[src/rtl/wb_seq_pkg.sv]
// Shared types and constants for the writeback sequencer.
package wb_seq_pkg;

  // Sequencer states; encoding is fixed so debug probes read stable values.
  typedef enum logic [1:0] {
    IDLE  = 2'd0,
    MEM   = 2'd1,
    WB    = 2'd2,
    FAULT = 2'd3
  } state_t;

  // Writeback mux select values.
  localparam logic SEL_ALU = 1'b0;
  localparam logic SEL_MEM = 1'b1;

  // Width needed to count up to the timeout value; never less than one bit,
  // so a disabled timeout (0) still yields a legal vector.
  function automatic int cnt_width(input int timeout);
    return (timeout < 1) ? 1 : $clog2(timeout + 1);
  endfunction

endpackage

[src/rtl/wb_seq_ctrl.sv]
// Writeback sequencer: accepts one instruction at a time, runs the memory
// read handshake for loads, then issues a single-cycle register-file write.
// Every output is a register or a pure decode of the state register.
module wb_seq_ctrl
  import wb_seq_pkg::*;
#(
  parameter int DATA_W      = 16,
  parameter int RADDR_W     = 3,
  parameter int MEM_TIMEOUT = 15
) (
  input  logic               clk,
  input  logic               rst_n,
  input  logic               instr_valid,
  output logic               instr_ready,
  input  logic               is_load,
  input  logic               wr_req,
  input  logic [RADDR_W-1:0] rd_addr,
  output logic               mem_rd_req,
  input  logic               mem_rd_ack,
  input  logic [DATA_W-1:0]  mem_rdata,
  output logic [DATA_W-1:0]  mem_data_q,
  output logic               alu_out_select,
  output logic               rf_we,
  output logic [RADDR_W-1:0] rf_waddr,
  output logic               stall,
  output logic               mem_fault,
  input  logic               fault_clr
);

  localparam int               CNT_W       = cnt_width(MEM_TIMEOUT);
  localparam logic [CNT_W-1:0] TIMEOUT_VAL = CNT_W'(MEM_TIMEOUT);
  localparam logic             TIMEOUT_EN  = (MEM_TIMEOUT != 0);

  state_t             state_reg, state_next;
  logic               sel_q, we_q;
  logic [CNT_W-1:0]   cnt_reg;
  logic               alu_sel_reg;
  logic [DATA_W-1:0]  data_reg;
  logic [RADDR_W-1:0] waddr_reg;
  logic               accept;
  logic               timed_out;

  assign accept    = (state_reg == IDLE) && instr_valid;
  // An ack at the boundary cycle takes priority because it is checked first below.
  assign timed_out = TIMEOUT_EN && (cnt_reg == TIMEOUT_VAL);

  // Next-state decode; ack is tested before the timeout so it wins a tie.
  always_comb begin
    state_next = state_reg;
    case (state_reg)
      IDLE:    if (instr_valid) state_next = is_load ? MEM : WB;
      MEM: begin
        if (mem_rd_ack)     state_next = WB;
        else if (timed_out) state_next = FAULT;
      end
      WB:      state_next = IDLE;
      FAULT:   if (fault_clr) state_next = IDLE;
      default: state_next = IDLE;
    endcase
  end

  // State register.
  always_ff @(posedge clk or negedge rst_n) begin
    if (!rst_n) state_reg <= IDLE;
    else        state_reg <= state_next;
  end

  // Latch the instruction attributes at acceptance; they are not resampled later.
  always_ff @(posedge clk or negedge rst_n) begin
    if (!rst_n) begin
      sel_q     <= SEL_ALU;
      we_q      <= 1'b0;
      waddr_reg <= '0;
    end else if (accept) begin
      sel_q     <= is_load;
      we_q      <= wr_req;
      waddr_reg <= rd_addr;
    end
  end

  // Wait counter: counts MEM cycles, held at zero everywhere else.
  always_ff @(posedge clk or negedge rst_n) begin
    if (!rst_n)                 cnt_reg <= '0;
    else if (state_reg == MEM)  cnt_reg <= cnt_reg + CNT_W'(1);
    else                        cnt_reg <= '0;
  end

  // Capture load data on ack; held until the next ack.
  always_ff @(posedge clk or negedge rst_n) begin
    if (!rst_n)                               data_reg <= '0;
    else if (state_reg == MEM && mem_rd_ack)  data_reg <= mem_rdata;
  end

  // Mux select is loaded on entry to WB and then held for later debug reads.
  // From IDLE the fresh is_load is used because sel_q updates on the same edge.
  always_ff @(posedge clk or negedge rst_n) begin
    if (!rst_n)                 alu_sel_reg <= SEL_ALU;
    else if (state_next == WB)  alu_sel_reg <= (state_reg == IDLE) ? is_load : sel_q;
  end

  assign instr_ready    = (state_reg == IDLE);
  assign stall          = ~instr_ready;
  assign mem_rd_req     = (state_reg == MEM);
  assign rf_we          = (state_reg == WB) && we_q;
  assign mem_fault      = (state_reg == FAULT);
  assign rf_waddr       = waddr_reg;
  assign mem_data_q     = data_reg;
  assign alu_out_select = alu_sel_reg;

endmodule

[config.mk]
export PLATFORM = ihp-sg13g2
export DESIGN_NAME = wb_seq_ctrl
export DESIGN_NICKNAME = d
export VERILOG_FILES = /design/src/rtl/wb_seq_pkg.sv /design/src/rtl/wb_seq_ctrl.sv
export SDC_FILE = /design/constraint.sdc
export NUM_CORES = 1
export LEC_CHECK = 0
export BUFFER_PORTS_ARGS = -buffer_cell sg13g2_buf_4
export CORE_ASPECT_RATIO = 1.2
export CORE_MARGIN = 20
export CORE_UTILIZATION = 45
export CTS_BUF_LIST = sg13g2_buf_16
export CTS_CLUSTER_DIAMETER = 100
export CTS_CLUSTER_SIZE = 7
export DETAILED_ROUTE_END_ITERATION = 6
export PLACE_DENSITY = 0.75
export SLEW_MARGIN = 15
export SYNTH_ARGS = -nofsm -noshare
export SYNTH_HDL_FRONTEND = slang
export SYNTH_SLANG_ARGS = --single-unit
[constraint.sdc]
create_clock -name clk -period 1.7 [get_ports clk]
set_input_delay 0.17 -clock clk [delete_from_list [all_inputs] [get_ports clk]]
set_output_delay 0.17 -clock clk [all_outputs]
set_load 0.005 [all_outputs]
Yosys cells after proc, flatten, opt, wreduce, memory -nomap -nowiden --
Cells that the tools add are included.
Storage, ports and cells: bits of input ports 26, logic and storage cells 26, output and inout port bits 25, register bits after elaboration 28
Cells by class: equal/unequal tests 5, reductions and logical operators 4, muxes and demuxes 8, bitwise logic cells 1, $add $sub $neg 1
Operators with widths (count):
- 2-bit 2-to-1 mux | 5
- 2-bit one-hot mux with 4 select lines | 1
- 2-bit == test, second input constant | 3
- 4-bit by 1-bit adder with 4-bit output, second input constant | 1
- 4-bit == test, second input constant | 1
- 4-bit 2-to-1 mux | 1
- 1-bit logical AND | 3
- 2-bit by 1-bit == test with 1-bit output, second input constant | 1
- 2-bit logical NOT | 1
- 1-bit 2-to-1 mux | 1
- 1-bit inverter | 1

Depth between registers and ports, before layout --
Gate-level depths: netlist (run 1).
depth in word-level cells 5, depth in mapped cells 6, depth with buffers taken out 5

Worst setup path before layout (run 1) --
OpenSTA, ideal clock, no wires.
path kind register -> register, from register state_reg[1], to register data_reg[10], in the netlist mem_data_q[10], library setup time 118 ps, period minus slack after synthesis 939 ps, path buffers 2, path slack 761 ps, arrival time 821 ps, required time 1582 ps, stages on the path, launching flop included 7, cells stage by stage dfrbpq_1 buf_16 nand2b_2 inv_4 nand2_2 buf_8 mux2_1
Between the ends: word-level cells in the longest chain between the ends 2
Ends and longest elaborated chain:
- start: declaration | line wb_seq_ctrl.sv:34 | state_t state_reg, state_next;
- start signal: assignment | line wb_seq_ctrl.sv:65 | else state_reg <= state_next;
- 2-bit by 1-bit == test with 1-bit output
- via mem_rd_req | line wb_seq_ctrl.sv:18 | output logic mem_rd_req,
- 1-bit logical AND | line wb_seq_ctrl.sv:91 | else if (state_reg == MEM && mem_rd_ack) data_reg <= mem_rdata;
- end signal: assignment | line wb_seq_ctrl.sv:91
- end: declaration | line wb_seq_ctrl.sv:38 | logic [DATA_W-1:0] data_reg;
The timed path passes the listed nets, and every way through them passes these cells. A chain may end at the register's enable or synchronous reset.

Worst setup path in the final report (run 1) --
from register state_reg[1], to register alu_sel_reg, in the netlist alu_out_select
Between the ends: word-level cells in the longest chain between the ends 4, elaborated cells between the ends (all ways) 11, classes of those cells 4 x eq/ne; 6 x mux; 1 x reduce/logical
Ends and longest elaborated chain:
- 2-bit 2-to-1 mux | line wb_seq_ctrl.sv:54 | else if (timed_out) state_next = FAULT;
- 2-bit 2-to-1 mux | line wb_seq_ctrl.sv:53 | if (mem_rd_ack) state_next = WB;
- 2-bit one-hot mux with 4 select lines | line wb_seq_ctrl.sv:50 | case (state_reg)
- 2-bit == test | line wb_seq_ctrl.sv:98 | else if (state_next == WB) alu_sel_reg <= (state_reg == IDLE) ? is_load : sel_q;
- end signal: assignment | line wb_seq_ctrl.sv:98
- end: declaration | line wb_seq_ctrl.sv:37 | logic alu_sel_reg;
Parallel ways exist; a longest one is shown, timed or not.

==> out/qor.yml, run 1 <==
detailroute.via_count: 820
synth.yosys.seq_area_share_pct: 61.8
final_area_mm2: 0.00313
timing.max_slew.rel_slack_pct: 90.9
mappedNetlistNets: 115
wl_metal2_um: 2270
drive_above_1_share_pct: 44.6
place_worst_setup_slack_ns: 0.683
io-pin-count: 51
synth_area_leader_cell: "dfrbpq_1"
grt_pass1_vias: 927
req_time_crit_path_ns: 1.69
finish.cell_count_without_fillers: 148
drt_wl_total_um: 4210
num_antenna_cells: 0
min_to: "rf_waddr[0]"
hold_path.startpoint: "rd_addr[0]"
maxSlewViolCount: 0
r2r_setup_slack_ns: 0.67
critical-path-slowest-cell: "dfrbpq_1"
fin_crit_sh_pct: 60.3
run_status: "complete, no violations"
die-height_um: 117
cp_cell_sequence: "buf_1, mux2_2, mux2_1, and3_1, a221oi_1"
dpl.cell_count: 143
drt_drc_violations_left: 0
ys_dominant_reg_cell: "dfrbpq_1"
cellInternalPower_mw: 2.13
cts-hold-fix-buffers: 0
worstSkewPairLatency_ns: 0.13
worst-slew-pin-transition_ns: 0.227
cpPeakStageDelay_ns: 0.21
post_synth.cell_area_avg_um2: 24.9
timing.hold.worst_path_depth: 2
worst_setup_start_kind: "flop"
tritoncts: "built"
synth_area_mm2: 0.00222
nNetsFinal: 176
minimum_clock_period_ns: 1.03
timing.clock.skew_ns: 0.000321
cts_setup_buffers: 0
route.detailed.vias_per_inst: 5.54
starting_utilization_of_the_core_area_pct: 48.4
core_area_mm2: 0.00458
achievable-frequency_ghz: 0.975
clock_tree.root_cell: "buf_16"
netlist_instances: 89
largest_reg_flops: 16
cts.sinks: 28
cts_max_path_buffers: 2
finalHoldViolations: 0
die_area_mm2: 0.0122
final.setup.tns_ns: 0
drt_first_pass_iters: 4
power_density_mw_per_mm2: 831
syn2layout_area_growth_pct: 41.0
number_of_gates_resized_after_cts: 0
setup_viol_count_final: 0
seq_power_share_pct: 52.1
synth.yosys.warnings: 1
clkTransAtPathRegs_ns: 0.02
clock_power_share_pct: 23.1
cts-htree-levels: 2
grt_setup_unrepaired: "false"
final_cell_mix: "buf_4 (50), dfrbpq_1 (28), mux2_1 (15)"
total_congestion_overflow_after_global_routing: 0
cp.arrival_ns: 1.02
placedInstanceArea_mm2: 0.00290
ir_drop_mv: 5.15
route.metal3.wl_um: 1890
post_synth_main_area_contributors: "dfrbpq_1 (62%), mux2_1 (12%), mux2_2 (6.3%)"
floorplan.tapcells: 0
numCtsBuffers: 5
first_pass_grt_wire_length_um: 6490
timing.setup.critical_path_class: "reg2reg"
rr_endpoint: "alu_out_select"
setup_ws_ns: 0.674
worstRegToRegCells: 5
grt_antenna_before_repair: 0
switching_power_mw: 0.469
path_max_fanout: 6
power_leakage_nw: 121
switching_share_pct: 18.0
fanout_violations: 0
layout_commonest_cell: "buf_4"
synth.ff_latch_count: 28
portBuffers: 50
std_cell_rows: 19
drt.antenna.violating_nets: 0
place_hpwl_um: 3570
routedWlPerCell_um: 28.4
cap_viol_max_count: 0
grt_max_degree: 9
cp-end-kind: "flop"
routabilityCongestion: 0.541
fp.dieW_um: 104
grt_usage_pct: 5.12
layout.filler_cells: 212
timing.hold.worst.class: "in2reg"
initialDrtViolationCount: 39
r2r-start: "state_reg[1]"
metal4_wire_len_um: 53
yosysUniqueCellTypes: 21
power.combinational.fraction_pct: 24.8
synth_top_area_share_pct: 61.8
-- worst max-delay path: cells and delay by family, from the launching register on --
kind	cells	cell delay [ns]
muxes	2	0.34
DFF	1	0.21
buffers and inverters	1	0.14
AOI/OAI and AO/OA	1	0.11
and+or+nand+nor	1	0.09
-- layout make-up --
cell class / count / area, um^2 / share of cell area [%]
Inverter: 4 / 27.2 / 0.870
Sequential cell: 28 / 1370 / 43.8
Timing Repair Buffer: 57 / 777 / 24.8
Multi-Input combinational cell: 54 / 728 / 23.2
Clock buffer: 5 / 227 / 7.25
-- cells by family after synthesis --
group,share of synthesized area [%]
XOR/XNOR,1.96
multiplexers,18.6
flip-flops,61.8
AND/OR/NAND/NOR,10.4
buffers and inverters,5.40
AO/OA/AOI/OAI,1.88
-- worst max-delay path by stage --
| stage | start | endpoint | depth (start not counted) |
|---|---|---|---|
| 2_1_floorplan | state_reg[1] | mem_data_q[10] | 6 |
| 3_3_place_gp | state_reg[1] | alu_out_select | 5 |
| 3_5_place_dp | state_reg[1] | alu_out_select | 5 |
| 4_1_cts | state_reg[1] | alu_out_select | 5 |
| 5_1_grt | state_reg[1] | alu_out_select | 5 |
| 6_report | state_reg[1] | alu_out_select | 5 |
-- metal layers --
layer	global-route usage, %	vias up	share of wire, %
Metal1	-	449	-
Metal3	8.08	8	45
Metal2	13.0	363	54
Metal4	0	0	1.3
Metal5	0	-	0
-- metrics by stage --
stage | total power [mW] | hold slack, ns | utilization (%)
final | 2.60 | 0.229 | 68.3
after global routing | 2.72 | 0.225 | 68.3
after CTS | 2.63 | 0.225 | 68.3
after global placement | 2.00 | 0.268 | 63.3
after detailed placement | 2.02 | 0.277 | 63.3
after floorplan | 1.63 | 0.255 | -
-- synth_stat cells, drive strengths merged (2+ instances only) --
cell type,count
mux2,22
dfrbpq,28
xnor2,2
o21ai,3
buf,3
nand3b,2
nand2,6
nor2,7
nor2b,4
and2,2
inv,4
-- power by group through the flow --
stage,Combinational (mW),Sequential [mW],Clock [mW]
3_5_place_dp,0.659,1.36,0
4_1_cts,0.664,1.36,0.610
5_1_grt,0.706,1.38,0.633
2_1_floorplan,0.289,1.34,0
6_report,0.645,1.35,0.601
3_3_place_gp,0.645,1.36,0
(Power assumes the default switching activity.)
==> run 2: changes to the inputs <==
==> constraint.sdc (replaced) <==
create_clock -name clk -period 0.97 [get_ports clk]
set_input_delay 0.097 -clock clk [delete_from_list [all_inputs] [get_ports clk]]
set_output_delay 0.097 -clock clk [all_outputs]
set_load 0.005 [all_outputs]
==> out/qor.yml, run 2 (synthesized netlist as in run 1, its figures left out) <==
run_status: "complete, no violations"
cp.arrival_ns: 0.95  # -0.07 ns
syn2layout_area_growth_pct: 44.5
cellInternalPower_mw: 3.77  # +77%
grt_setup_unrepaired: "true"
nNetsFinal: 182  # +3.4%
detailroute.via_count: 857  # +4.5%
initialDrtViolationCount: 67  # +72%
core_area_mm2: 0.00458  # unchanged
placedInstanceArea_mm2: 0.00293  # +0.94%
timing.clock.skew_ns: 0.000868  # +0.000547 ns
drt_drc_violations_left: 0  # unchanged
tritoncts: "built"
die-height_um: 117  # unchanged
timing.hold.worst.class: "in2reg"
grt_max_degree: 9  # unchanged
first_pass_grt_wire_length_um: 6400  # -1.4%
portBuffers: 50  # unchanged
seq_power_share_pct: 51.6  # -0.5 points
floorplan.tapcells: 0  # unchanged
layout_commonest_cell: "buf_4"
multiInputGateArea_um2: 738  # +1.5%
req_time_crit_path_ns: 0.97  # -0.72 ns
worst-slew-pin-transition_ns: 0.226  # -0.00102 ns
routabilityCongestion: 0.546  # +0.92%
io-pin-count: 51  # unchanged
layout.filler_cells: 189  # -11%
grt_usage_pct: 5.05  # -0.068 points
clkTransAtPathRegs_ns: 0.02  # about the same
clock_power_share_pct: 23.1  # about the same
maxSlewViolCount: 0  # unchanged
drt_first_pass_iters: 4  # unchanged
setup_ws_ns: 0.0125  # -0.662 ns
drive_above_1_share_pct: 46.1  # +1.5 points
route.detailed.vias_per_inst: 5.56  # +0.44%
drt_wl_total_um: 4330  # +2.8%
path_max_fanout: 6  # unchanged
finalHoldViolations: 0  # unchanged
fp.dieW_um: 104  # unchanged
cts_max_path_buffers: 2  # unchanged
place_worst_setup_slack_ns: 0.0119  # -0.671 ns
routedWlPerCell_um: 28.1  # -1.2%
ff_latch_area_mm2: 0.00137  # +0.13%
cp_cell_sequence: "buf_8, nand3b_1, mux2_1, and3_1, a221oi_1"
switching_share_pct: 18.3  # +0.24 points
worstSkewPairLatency_ns: 0.13  # about the same
finish.cell_count_without_fillers: 154  # +4.1%
critical-path-slowest-cell: "dfrbpq_2"
final_cell_mix: "buf_4 (50), dfrbpq_1 (27), mux2_1 (15)"
total_congestion_overflow_after_global_routing: 0  # unchanged
power_leakage_nw: 121  # +0.34%
final_area_mm2: 0.00321  # +2.4%
fin_crit_sh_pct: 98.7  # +38 points
largest_reg_flops: 16  # unchanged
std_cell_rows: 19  # unchanged
cpPeakStageDelay_ns: 0.21  # about the same
wl_metal2_um: 2340  # +3.1%
power.combinational.fraction_pct: 25.3  # +0.5 points
holdWs_ns: 0.154  # -0.0747 ns
die_area_mm2: 0.0122  # unchanged
worst_setup_start_kind: "flop"
cap_viol_max_count: 0  # unchanged
grt_pass1_vias: 916  # -1.2%
cp-end-kind: "flop"
ir_drop_mv: 10.5  # +100%
minimum_clock_period_ns: 0.957  # -0.0683 ns
timing.setup.critical_path_class: "reg2reg"
cts-htree-levels: 2  # unchanged
timing.max_slew.rel_slack_pct: 91.0  # about the same
route.metal3.wl_um: 1920  # +1.9%
metal4_wire_len_um: 67  # +26%
fanout_violations: 0  # unchanged
grt_antenna_before_repair: 0  # unchanged
place_hpwl_um: 3510  # -1.7%
starting_utilization_of_the_core_area_pct: 48.4  # unchanged
cts.sinks: 28  # unchanged
switching_power_mw: 0.844  # +80%
achievable-frequency_ghz: 1.04  # +7.1%
cts-hold-fix-buffers: 0  # unchanged
setup_viol_count_final: 0  # unchanged
numCtsBuffers: 5  # unchanged
clock_tree.root_cell: "buf_16"
drt.antenna.violating_nets: 0  # unchanged
num_antenna_cells: 0  # unchanged
final.setup.tns_ns: 0  # unchanged
power_density_mw_per_mm2: 1440  # +73%
dpl.cell_count: 146  # +2.1%
## run 2: critical path, delay by kind of cell, from the launching register on
family | cells | cell delay [ns]
and+or+nand+nor | 2 | 0.24
DFF | 1 | 0.21
muxes | 1 | 0.17
AOI/OAI and AO/OA | 1 | 0.11
buffers and inverters | 1 | 0.09
## run 2: final cells by class
type / instances / area share, %
Multi-Input combinational cell: 54 / 23.0
Clock buffer: 5 / 7.07
Sequential cell: 28 / 42.8
Timing Repair Buffer: 63 / 26.2
Inverter: 4 / 0.849
## run 2: per-layer routing
metal / GRT usage [%] / part of all wire (%) / up-vias
Metal4: 0 / 1.5 / 0
Metal2: 13.4 / 54 / 382
Metal1: - / - / 458
Metal5: 0 / 0 / -
Metal3: 7.54 / 44 / 17
## run 2: power by group through the flow
stage | registers [mW] | logic (mW) | clock network [mW]
detailed placement | 2.40 | 1.15 | 0
floorplan | 2.35 | 0.506 | 0
finish | 2.38 | 1.17 | 1.07
global placement | 2.38 | 1.14 | 0
CTS | 2.39 | 1.16 | 1.08
global route | 2.42 | 1.26 | 1.11
## run 2: through the flow
step,total power [mW],util (%)
after detailed placement,3.55,63.9
final,4.62,69.9
after global routing,4.80,69.9
after floorplan,2.86,-
after global placement,3.52,63.9
after CTS,4.63,68.9
## run 2: path summary, 6_finish.rpt
| kind | startpoint | slack [ns] | endpoint | depth (start not counted) |
|---|---|---|---|---|
| max | state_reg[1] | 0.01 | alu_out_select | 5 |
| min | rd_addr[2] | 0.15 | rf_waddr[2] | 2 |
| max reg2reg | state_reg[1] | 0.01 | alu_out_select | 5 |
| min reg2reg | cnt_reg[0] | 0.28 | cnt_reg[0] | 1 |
| max in group asynchronous | rst_n | 0.52 | mem_data_q[13] | 2 |
| min in group asynchronous | rst_n | 0.16 | cnt_reg[2] | 1 |
## run 2: repair_timing
action	CTS	global route
gates resized for setup	0	3
setup buffers	0	3
endpoints found under the setup margin	0	1
==> run 3: changes to the inputs <==
==> constraint.sdc (replaced) <==
create_clock -name clk -period 0.97 [get_ports clk]
set_input_delay 0.194 -clock clk [delete_from_list [all_inputs] [get_ports clk]]
set_output_delay 0.194 -clock clk [all_outputs]
set_load 0.005 [all_outputs]
==> out/qor.yml, run 3 (synthesized netlist as in run 1, its figures left out) <==
die_area_mm2: 0.0122  # unchanged
switching_power_mw: 0.852  # +0.96%
largest_reg_flops: 16  # unchanged
nNetsFinal: 184  # +1.1%
starting_utilization_of_the_core_area_pct: 48.4  # unchanged
cap_viol_max_count: 0  # unchanged
total_congestion_overflow_after_global_routing: 0  # unchanged
achievable-frequency_ghz: 1.07  # +2.5%
worstSkewPairLatency_ns: 0.13  # about the same
routedWlPerCell_um: 28.3  # +0.79%
cp.arrival_ns: 0.92  # -0.03 ns
timing.setup.critical_path_class: "reg2reg"
cts_max_path_buffers: 2  # unchanged
r2r-start: "cnt_reg[0]"
drt_wl_total_um: 4420  # +2.1%
timing.hold.worst.class: "in2reg"
detailroute.via_count: 890  # +3.9%
core_area_mm2: 0.00458  # unchanged
critical_path_buf_inv_count: 0  # -1
worstRegToRegCells: 4  # -1
drt.antenna.violating_nets: 0  # unchanged
grt_usage_pct: 5.14  # +0.086 points
clkTransAtPathRegs_ns: 0.02  # about the same
power_leakage_nw: 118  # -2.9%
first_pass_grt_wire_length_um: 6520  # +1.9%
rr_endpoint: "alu_out_select"
grt_max_degree: 9  # unchanged
path_max_fanout: 3  # -3
groute.layer.metal3.usage_pct: 8.11  # +0.57 points
setup_viol_count_final: 0  # unchanged
drt_drc_violations_left: 0  # unchanged
finish.cell_count_without_fillers: 156  # +1.3%
power.combinational.fraction_pct: 25.6  # +0.3 points
finalHoldViolations: 0  # unchanged
switching_share_pct: 18.4  # +0.11 points
initialDrtViolationCount: 63  # -6.0%
floorplan.tapcells: 0  # unchanged
drt_first_pass_iters: 4  # unchanged
path_depth: 4  # -1
final_cell_mix: "buf_4 (50), dfrbpq_1 (26), mux2_1 (15)"
fp.dieW_um: 104  # unchanged
setup_ws_ns: 0.0362  # +0.0237 ns
timing.clock.skew_ns: 0.000558  # -0.000311 ns
power_density_mw_per_mm2: 1440  # -0.34%
layout_commonest_cell: "buf_4"
timing.max_slew.rel_slack_pct: 91.3  # +0.34 points
std_cell_rows: 19  # unchanged
fin_crit_sh_pct: 96.3  # -2.4 points
placedInstanceArea_mm2: 0.00293  # about the same
syn2layout_area_growth_pct: 45.5
grt_setup_unrepaired: "true"
clock_power_share_pct: 22.9  # -0.2 points
hold_path.startpoint: "rd_addr[2]"
route.detailed.vias_per_inst: 5.71  # +2.5%
minimum_clock_period_ns: 0.934  # -0.0237 ns
cts.sinks: 28  # unchanged
dpl.cell_count: 146  # unchanged
portBuffers: 50  # unchanged
final_area_mm2: 0.00323  # +0.68%
die-height_um: 117  # unchanged
place_worst_setup_slack_ns: 0.0322  # +0.0203 ns
r2r_setup_slack_ns: 0.04  # +0.02 ns
req_time_crit_path_ns: 0.96  # about the same
grt_pass1_vias: 932  # +1.7%
run_status: "complete, no violations"
routabilityCongestion: 0.545  # -0.13%
place_hpwl_um: 3470  # -1.2%
worst_setup_start_kind: "flop"
numCtsBuffers: 5  # unchanged
worst-slew-pin-transition_ns: 0.218  # -0.00845 ns
timing.critical_path.max_delay_family: "simple AND/OR/NAND/NOR gates"
critical-path-slowest-cell: "dfrbpq_1"
fanout_violations: 0  # unchanged
final_util_pct: 70.4  # +0.47 points
seq_power_share_pct: 51.5  # about the same
cp_cell_sequence: "and2_1, nand4_1, nor2b_1, a221oi_1"
tritoncts: "built"
drive_above_1_share_pct: 47.4  # +1.3 points
num_antenna_cells: 0  # unchanged
grt_antenna_before_repair: 0  # unchanged
cpPeakStageDelay_ns: 0.21  # about the same
ir_drop_mv: 6.25  # -40%
io-pin-count: 51  # unchanged
top_usage_layer: "Metal2"
clock_tree.root_cell: "buf_16"
cp-end-kind: "flop"
layout.filler_cells: 196  # +3.7%
maxSlewViolCount: 0  # unchanged
global_route.usage.metal4_pct: 0  # unchanged
crit_end: "alu_out_select"
critical_path.startpoint: "cnt_reg[0]"
grt_util_metal2_pct: 13.0  # -0.36 points
cellInternalPower_mw: 3.78  # +0.20%
cts-htree-levels: 2  # unchanged
cts-hold-fix-buffers: 0  # unchanged
run 3: power groups by stage:
stage          Sequential, mW  Combinational [mW]  Clock, mW
2_1_floorplan            2.35               0.506          0
6_report                 2.39                1.18       1.06
4_1_cts                  2.39                1.18       1.08
3_5_place_dp             2.40                1.15          0
3_3_place_gp             2.38                1.14          0
5_1_grt                  2.43                1.28       1.12
run 3: layout make-up:
cell class	instances	area [um^2]	share of cell area, %
clock buffers	5	227	7.03
inverters	4	27.2	0.843
multi-input cells	54	742	23.0
flip-flops and latches	28	1380	42.6
repair buffers	65	856	26.5
run 3: stage by stage:
step / setup TNS (ns) / power [mW] / hold slack (ns)
6_report: 0 / 4.63 / 0.252
3_5_place_dp: 0 / 3.55 / 0.279
2_1_floorplan: 0 / 2.86 / 0.255
4_1_cts: -0.00959 / 4.64 / 0.244
5_1_grt: -0.0185 / 4.83 / 0.247
3_3_place_gp: 0 / 3.52 / 0.266
run 3: worst min path at each step:
stage                  end  slack (ns)  cells after the start
2_1_floorplan   cnt_reg[0]        0.25                      1
3_3_place_gp    cnt_reg[0]        0.27                      1
3_5_place_dp    cnt_reg[0]        0.28                      1
4_1_cts        rf_waddr[2]        0.24                      2
5_1_grt        rf_waddr[2]        0.25                      2
6_report       rf_waddr[2]        0.25                      2
run 3: worst reg2reg max path: cells and delay by family, from the launching register on:
family / cells / stage delay, ns
AO/OA/AOI/OAI: 1 / 0.16
flip-flops: 1 / 0.21
AND/OR/NAND/NOR: 3 / 0.42
run 3: metal layers:
layer   routed length, um  part of all wire [%]
Metal3               1990                    45
Metal4                129                   2.9
Metal2               2300                    52
Metal5                  0                     0
run 3: what timing repair did:
action	CTS	global route
gates resized for setup	0	6
cloned	0	0
setup buffers	1	4
pin swaps	1	3
endpoints found under the setup margin	2	8
